File: src/rtl/merge_avlstrm.sv
// Two-input Avalon-ST packet merge: packet-granular round-robin into a single
// registered output slot, with orphan-beat discard and packet/drop counters.
module merge_avlstrm #(
  parameter int DWIDTH = 512,
  parameter int EWIDTH = 6,
  parameter int CWIDTH = 12
) (
  input  logic              Clk,
  input  logic              Rst_n,
  input  logic [DWIDTH-1:0] in0_data,
  input  logic              in0_valid,
  input  logic              in0_sop,
  input  logic              in0_eop,
  input  logic [EWIDTH-1:0] in0_empty,
  input  logic [CWIDTH-1:0] in0_channel,
  output logic              in0_ready,
  output logic              in0_almost_full,
  input  logic [DWIDTH-1:0] in1_data,
  input  logic              in1_valid,
  input  logic              in1_sop,
  input  logic              in1_eop,
  input  logic [EWIDTH-1:0] in1_empty,
  input  logic [CWIDTH-1:0] in1_channel,
  output logic              in1_ready,
  output logic              in1_almost_full,
  output logic [DWIDTH-1:0] out_data,
  output logic              out_valid,
  output logic              out_sop,
  output logic              out_eop,
  output logic [EWIDTH-1:0] out_empty,
  output logic [CWIDTH-1:0] out_channel,
  input  logic              out_ready,
  input  logic              out_almost_full,
  output logic [31:0]       stats_in0_pkt,
  output logic [31:0]       stats_in1_pkt,
  output logic [31:0]       stats_out_pkt,
  output logic [31:0]       stats_drop
);
  typedef enum logic [1:0] {IDLE, LOCK0, LOCK1} state_t;

  state_t            r_state, w_nxt;
  logic              r_rr;  // input preferred on the next sop tie
  logic [DWIDTH-1:0] r_data;
  logic              r_valid, r_sop, r_eop;
  logic [EWIDTH-1:0] r_empty;
  logic [CWIDTH-1:0] r_channel;
  logic [31:0]       r_in0_pkt, r_in1_pkt, r_out_pkt, r_drop;

  logic w_free, w_c0, w_c1, w_sel;
  logic w_rdy0, w_rdy1, w_fwd0, w_fwd1, w_orph0, w_orph1;

  assign w_free = !r_valid || out_ready;
  assign w_c0   = in0_valid && in0_sop;
  assign w_c1   = in1_valid && in1_sop;

  always_comb begin
    w_nxt   = r_state;
    w_sel   = 1'b0;
    w_rdy0  = 1'b0;
    w_rdy1  = 1'b0;
    w_fwd0  = 1'b0;
    w_fwd1  = 1'b0;
    w_orph0 = 1'b0;
    w_orph1 = 1'b0;
    case (r_state)
      IDLE: begin
        // Beats without sop here belong to no packet; swallow them regardless of slot.
        w_orph0 = in0_valid && !in0_sop;
        w_orph1 = in1_valid && !in1_sop;
        w_sel   = (w_c0 && w_c1) ? r_rr : w_c1;
        w_fwd0  = w_c0 && !w_sel && w_free;
        w_fwd1  = w_c1 && w_sel && w_free;
        w_rdy0  = w_orph0 || w_fwd0;
        w_rdy1  = w_orph1 || w_fwd1;
        if (w_fwd0 && !in0_eop)      w_nxt = LOCK0;
        else if (w_fwd1 && !in1_eop) w_nxt = LOCK1;
      end
      LOCK0: begin
        w_rdy0 = w_free;
        w_fwd0 = in0_valid && w_free;
        if (w_fwd0 && in0_eop) w_nxt = IDLE;
      end
      LOCK1: begin
        w_rdy1 = w_free;
        w_fwd1 = in1_valid && w_free;
        if (w_fwd1 && in1_eop) w_nxt = IDLE;
      end
      default: w_nxt = IDLE;
    endcase
  end

  assign in0_ready       = w_rdy0 && Rst_n;
  assign in1_ready       = w_rdy1 && Rst_n;
  assign in0_almost_full = out_almost_full;
  assign in1_almost_full = out_almost_full;

  always_ff @(posedge Clk or negedge Rst_n) begin
    if (!Rst_n) begin
      r_state   <= IDLE;
      r_rr      <= 1'b0;
      r_valid   <= 1'b0;
      r_sop     <= 1'b0;
      r_eop     <= 1'b0;
      r_data    <= '0;
      r_empty   <= '0;
      r_channel <= '0;
      r_in0_pkt <= '0;
      r_in1_pkt <= '0;
      r_out_pkt <= '0;
      r_drop    <= '0;
    end else begin
      r_state <= w_nxt;
      if (w_fwd0 && in0_sop)      r_rr <= 1'b1;
      else if (w_fwd1 && in1_sop) r_rr <= 1'b0;

      if (w_fwd0) begin
        r_valid   <= 1'b1;
        r_data    <= in0_data;
        r_sop     <= in0_sop;
        r_eop     <= in0_eop;
        r_empty   <= in0_empty;
        r_channel <= in0_channel;
      end else if (w_fwd1) begin
        r_valid   <= 1'b1;
        r_data    <= in1_data;
        r_sop     <= in1_sop;
        r_eop     <= in1_eop;
        r_empty   <= in1_empty;
        r_channel <= in1_channel;
      end else if (out_ready) begin
        r_valid <= 1'b0;
      end

      if ((w_fwd0 || w_orph0) && in0_eop) r_in0_pkt <= r_in0_pkt + 32'd1;
      if ((w_fwd1 || w_orph1) && in1_eop) r_in1_pkt <= r_in1_pkt + 32'd1;
      if (r_valid && out_ready && r_eop)  r_out_pkt <= r_out_pkt + 32'd1;
      r_drop <= r_drop + {31'd0, w_orph0} + {31'd0, w_orph1};
    end
  end

  assign out_data      = r_data;
  assign out_valid     = r_valid;
  assign out_sop       = r_sop;
  assign out_eop       = r_eop;
  assign out_empty     = r_empty;
  assign out_channel   = r_channel;
  assign stats_in0_pkt = r_in0_pkt;
  assign stats_in1_pkt = r_in1_pkt;
  assign stats_out_pkt = r_out_pkt;
  assign stats_drop    = r_drop;
endmodule

File: config.mk
export PLATFORM = asap7
export DESIGN_NAME = merge_avlstrm
export DESIGN_NICKNAME = d
export VERILOG_FILES = /design/src/rtl/merge_avlstrm.sv
export SDC_FILE = /design/constraint.sdc
export NUM_CORES = 2
export LEC_CHECK = 0
export ABC_AREA = 1
export BUFFER_PORTS_ARGS = -buffer_cell BUFx2_ASAP7_75t_R
export CAP_MARGIN = 20
export CORE_AREA = 1.5 1.5 58.2 58.4
export CORNER = BC
export DETAILED_ROUTE_END_ITERATION = 10
export DIE_AREA = 0 0 59.7 59.9
export GPL_TIMING_DRIVEN = 0
export SLEW_MARGIN = 30
export SYNTH_ARGS = -nofsm -noshare
export SYNTH_HDL_FRONTEND = slang
export SYNTH_SLANG_ARGS = --single-unit
File: constraint.sdc
# times in ps, capacitances in fF
create_clock -name Clk -period 280 [get_ports Clk]
set_input_delay 14 -clock Clk [delete_from_list [all_inputs] [get_ports Clk]]
set_output_delay 14 -clock Clk [all_outputs]
set_load 1 [all_outputs]
### Word level (Yosys, flattened, before mapping)

Index checks and enable logic that the tools add are counted.

| word-level totals | value |
|---|---|
| register bits after elaboration | 664 |
| latch bits | 0 |
| memory bits (writable) | 0 |
| bits in read-only memories | 0 |
| input port bits | 1,070 |
| output and inout port bits | 665 |
| word-level logic and storage cells | 88 |
| memories kept | 0 |

| operators by class | value |
|---|---|
| add/sub/neg operators | 5 |
| multiply operators | 0 |
| divide/modulo/power cells | 0 |
| $lt $le $gt $ge | 0 |
| equal/unequal tests | 5 |
| shift operators | 0 |
| multiplexer cells | 27 |
| bitwise logic cells | 0 |
| reduce and logical (&&, ||, !) cells | 39 |

Operators with widths:

| operator | number |
|---|---|
| $mux W512 | 2 |
| $add A32 B1 Y32 const B | 3 |
| $add A32 B1 Y32 | 2 |
| $mux W12 | 2 |
| $logic_and A1 B1 Y1 | 23 |
| $mux W1 | 12 |
| $mux W6 | 2 |
| $mux W2 | 4 |
| $pmux W1 S2 | 4 |
| $logic_not A1 Y1 | 6 |
| $pmux W2 S3 | 1 |
| $logic_or A1 B1 Y1 | 5 |
| $ne A2 B2 Y1 const B | 2 |
| $reduce_bool A2 Y1 | 2 |
| $ne A3 B3 Y1 const B | 1 |
| $reduce_and A3 Y1 | 1 |
| $reduce_bool A3 Y1 | 1 |
| $eq A2 B1 Y1 const B | 1 |
| $eq A2 B2 Y1 const B | 1 |
| $logic_not A2 Y1 | 1 |

### Depth between registers and ports, before layout

| depth | value |
|---|---|
| depth in word-level cells | 9 |
| mapped depth | 12 |

### Least setup slack after synthesis

OpenSTA, ideal clock, no wires.

| timing path | value |
|---|---|
| path kind | register to register |
| from | register r_state[1] |
| to | register r_drop[26], in the netlist stats_drop[26] |
| library setup time | 14.7 ps |
| data arrival time | 269.1 ps |
| required time | 265.3 ps |
| path slack | -3.8 ps |
| stages on the path, launching flop included | 11 |
| path buffers | 0 |
| clock period less this slack | 283.8 ps |
| cells stage by stage | DFFASRHQNx1 -> AND2x2 -> AND3x1 -> INVx1 -> FAx1 -> AND4x1 -> NAND2x1 -> NOR2x1 -> AND2x2 -> AND3x1 -> XOR2x2 |

| on the way | value |
|---|---|
| longest elaborated chain between the ends | 4 |
| elaborated cells on any way between the ends | 5 |

Ends and longest elaborated chain:

| element | RTL line | source |
|---|---|---|
| start: declaration | 41 | `state_t r_state, w_nxt;` |
| start signal: assignment | 112 | `r_state <= w_nxt;` |
| $logic_not A2 Y1 * | -- |  |
| $mux W1 | 65 | `case (r_state)` |
| $add A32 B1 Y32 | 137 | `r_drop <= r_drop + {31'd0, w_orph0} + {31'd0, w_orph1};` |
| $add A32 B1 Y32 * | 137 |  |
| end signal: assignment | 137 |  |
| end: declaration | 47 | `logic [31:0] r_in0_pkt, r_in1_pkt, r_out_pkt, r_drop;` |

Every way passes the cells marked *; elsewhere a longest branch is shown, timed or not.
A chain may end at the register's enable or synchronous reset.

==> metrics.cfg <==
[routing]
vias_per_cell = 6.81
dr_total_vias = 74017
m2_length_um = 11900
drc_errors = 0
wire_per_inst_um = 3.73
drt-pass1-iter-count = 5
wl_m3_um = 17400
dr_wl_m4_um = 7750
wirelength_um = 40600
ant_nets = 0
drtIter0Drc = 1298

[worst_setup_path]
r2r_cells = 14
crit_type = in -> async
start_kind = input port
cp.arrival_ps = 413
r2r_setup_slack_ps = -29
cp-end-kind = async pin
required_ps = 371
cp_max_fo = 83
regToRegEndpoint = out_data[337]
r2r-start = out_valid

[synthesis]
async_reset_ff_share_pct = 100
ys.flop_type = DFFASRHQNx1
yosysWarnings = 1
avgSynthCellArea_um2 = 0.135
post-synth-top-count-cell = INVx1
ys_top_cells_by_area = DFFASRHQNx1 (43%), OAI21x1 (11%), AOI21x1 (11%)
netlist.area_leader.share_pct = 43.1
synth_commonest_cells = INVx1 (704), DFFASRHQNx1 (664), NAND2x1 (623)
synth.distinct_cells = 29
synth_seq_cells = 664
yosysTopAreaCell = DFFASRHQNx1
mappedNetlistArea_um2 = 584
syn_inst = 4335
yosysSeqAreaShare_pct = 43.1

[finish]
syn_to_final_growth_pct = 82.6
final_nets = 11280
n_antenna_cell = 0
drive_gt1_share_pct = 61.8
final_cells = 10873
num-fill-cells = 13023
final_core_util_pct = 33.2

[placement]
place_inst = 7371
pre_cts_ws_ps = -101
globalplace.congestion = 0.686
hpwl_um = 30900
numPortBuffers = 1732

[clocking]
clk_latency_ps = 84
h-tree-depth = 2
root_buffer = BUFx16f
clock_sinks = 664
cts_buffers = 40
cts.clk_slew.worst_paths_ps = 22
clock_path_buffers = 3
cts_tree = done

[power_and_ir_drop]
seq_power_share_pct = 22.0
p_sw_mw = 12.5
finalPower_mw = 27.8
power_frac_clock_pct = 13.4
p_sw_share_pct = 44.9
p_int_mw = 15.3
power.density_nw_per_um2 = 26100
power_frac_comb_pct = 64.5
ir_drop_mv = 9.11
p_leak_nw = 589

[floorplan]
dieWidth_um = 59.7
die_y_um = 59.9
core_um2 = 3210
io_pins = 1735
die_area_um2 = 3580
start_util_pct = 18.2
rows = 210

[timing]
hold_ws_ps = -29.4
min_period_ps = 322
relSlewSlack_pct = 30.1
drv_slew = 0
fmax_mhz = 3110
tightest_slew_ps = 224
final-setup-viol-count = 664
setup_slack_ps = -41.7
hold_viol_final = 524
grt_setup_unrepaired = true
skew_ps = 15.4
timing.final.crit_share_pct = 115

[run_status]
status = finished with violations
violations = negative hold slack, negative setup slack

[global_routing]
first_global_vias = 54962
grt_overflow = 0
grt_use_total_pct = 11.8
grt_max_degree = 84
grt_pass1_wl_um = 47000

[min_path]
hp-class = in -> reg
whs_endpoint = out_data[75]
hp-start = in1_data[75]
holdPathStages = 5

[flow_run]
maxCapViolations = 0

[layer usage]
layer	share of wire (%)	GRT usage, %
M2	29	23.8
M3	43	20.9
M4	19	8.37
M5	8.4	5.50
M6	0.26	0.0947
M7	0.044	0
[power by group through the flow]
stage	sequential, mW	clock, mW	combinational (mW)
after global routing	6.17	3.85	18.6
after global placement	6.34	0	14.0
after CTS	6.10	3.76	16.4
after detailed placement	6.18	0	14.1
after floorplan	6.12	0	9.20
final	6.12	3.74	17.9
[final cells by class]
class	instances	area [um2]	area share, %
sequential	664	252	23.6
clock buffer	54	20.0	1.88
buffer	244	30.2	2.83
clock inverter	20	2.77	0.260
tap	632	18.4	1.73
tie	664	29.0	2.72
timing repair buffer	5178	393	36.9
multi-input combinational	2711	290	27.2
inverter	706	30.9	2.90
[worst max-delay path, stage by stage]
cell     delay (ps)
BUFx8            14
BUFx2            14
BUFx2            13
BUFx2            16
BUFx16f          15
BUFx2            27
BUFx16f          25
BUFx16f          20
BUFx16f          37
BUFx16f          40
[worst max path at each step]
stage                     end        from  depth (start not counted)
2_1_floorplan  stats_drop[26]  r_state[1]                         10
3_3_place_gp        in1_ready       Rst_n                          3
3_5_place_dp    out_data[448]   out_valid                         12
4_1_cts         out_data[226]   out_valid                         15
5_1_grt         out_data[375]   out_valid                         13
6_report        out_data[471]       Rst_n                         10
[cells in the final DEF (no fill, tap or decap), drive strengths merged]
| cell type | instances |
|---|---|
| OR4 | 10 |
| NAND2 | 624 |
| INV | 723 |
| CKINVDC | 3 |
| NOR3 | 23 |
| NAND3 | 23 |
| OR2 | 2 |
| XNOR2 | 1 |
| AND5 | 2 |
| XOR2 | 91 |
| AO32 | 1 |
| AND2 | 576 |
| OAI21 | 562 |
| NOR2 | 119 |
| AOI21 | 551 |
| BUF | 5476 |
| AND3 | 60 |
| OR3 | 2 |
| AND4 | 23 |
| AO21 | 26 |
| DFFASRHQN | 664 |
| FA | 1 |
| OA22 | 1 |
| TIEHI | 664 |
| OA21 | 13 |
[logic make-up after synthesis]
kind of cell,synth area share [%]
AOI/OAI and AO/OA,22.9
xor gates and xnor gates,2.53
adders and majority gates,0.0350
buffers and inverters,8.79
DFF,43.1
other,0.00749
and+or+nand+nor,22.6
[sequential cells by signal, summed over array words and instances (netlist names), 2 cells and up]
register / count
out_data: 512
stats_in1_pkt: 32
out_empty: 6
stats_drop: 32
stats_out_pkt: 32
r_state: 2
out_channel: 12
stats_in0_pkt: 32
[through the flow]
step	cell area [um2]	hold slack [ps]	setup TNS, ps
CTS	919	-66.6	-16770
global route	1070	-33.2	-20476
detailed placement	760	19.5	-47112
global placement	757	29.5	-472028
floorplan	613	-2.90	0
finish	1070	-29.4	-10506
[what timing repair did]
item | in CTS | in global routing
gates resized for setup | 393 | 214
hold buffers | 1504 | 1814
pin swaps | 10 | 58
gates cloned | 22 | 13
setup endpoints to repair | 609 | 695
endpoints found under the hold margin | 807 | 559
setup buffers | 47 | 36
(Power assumes the default switching activity.)
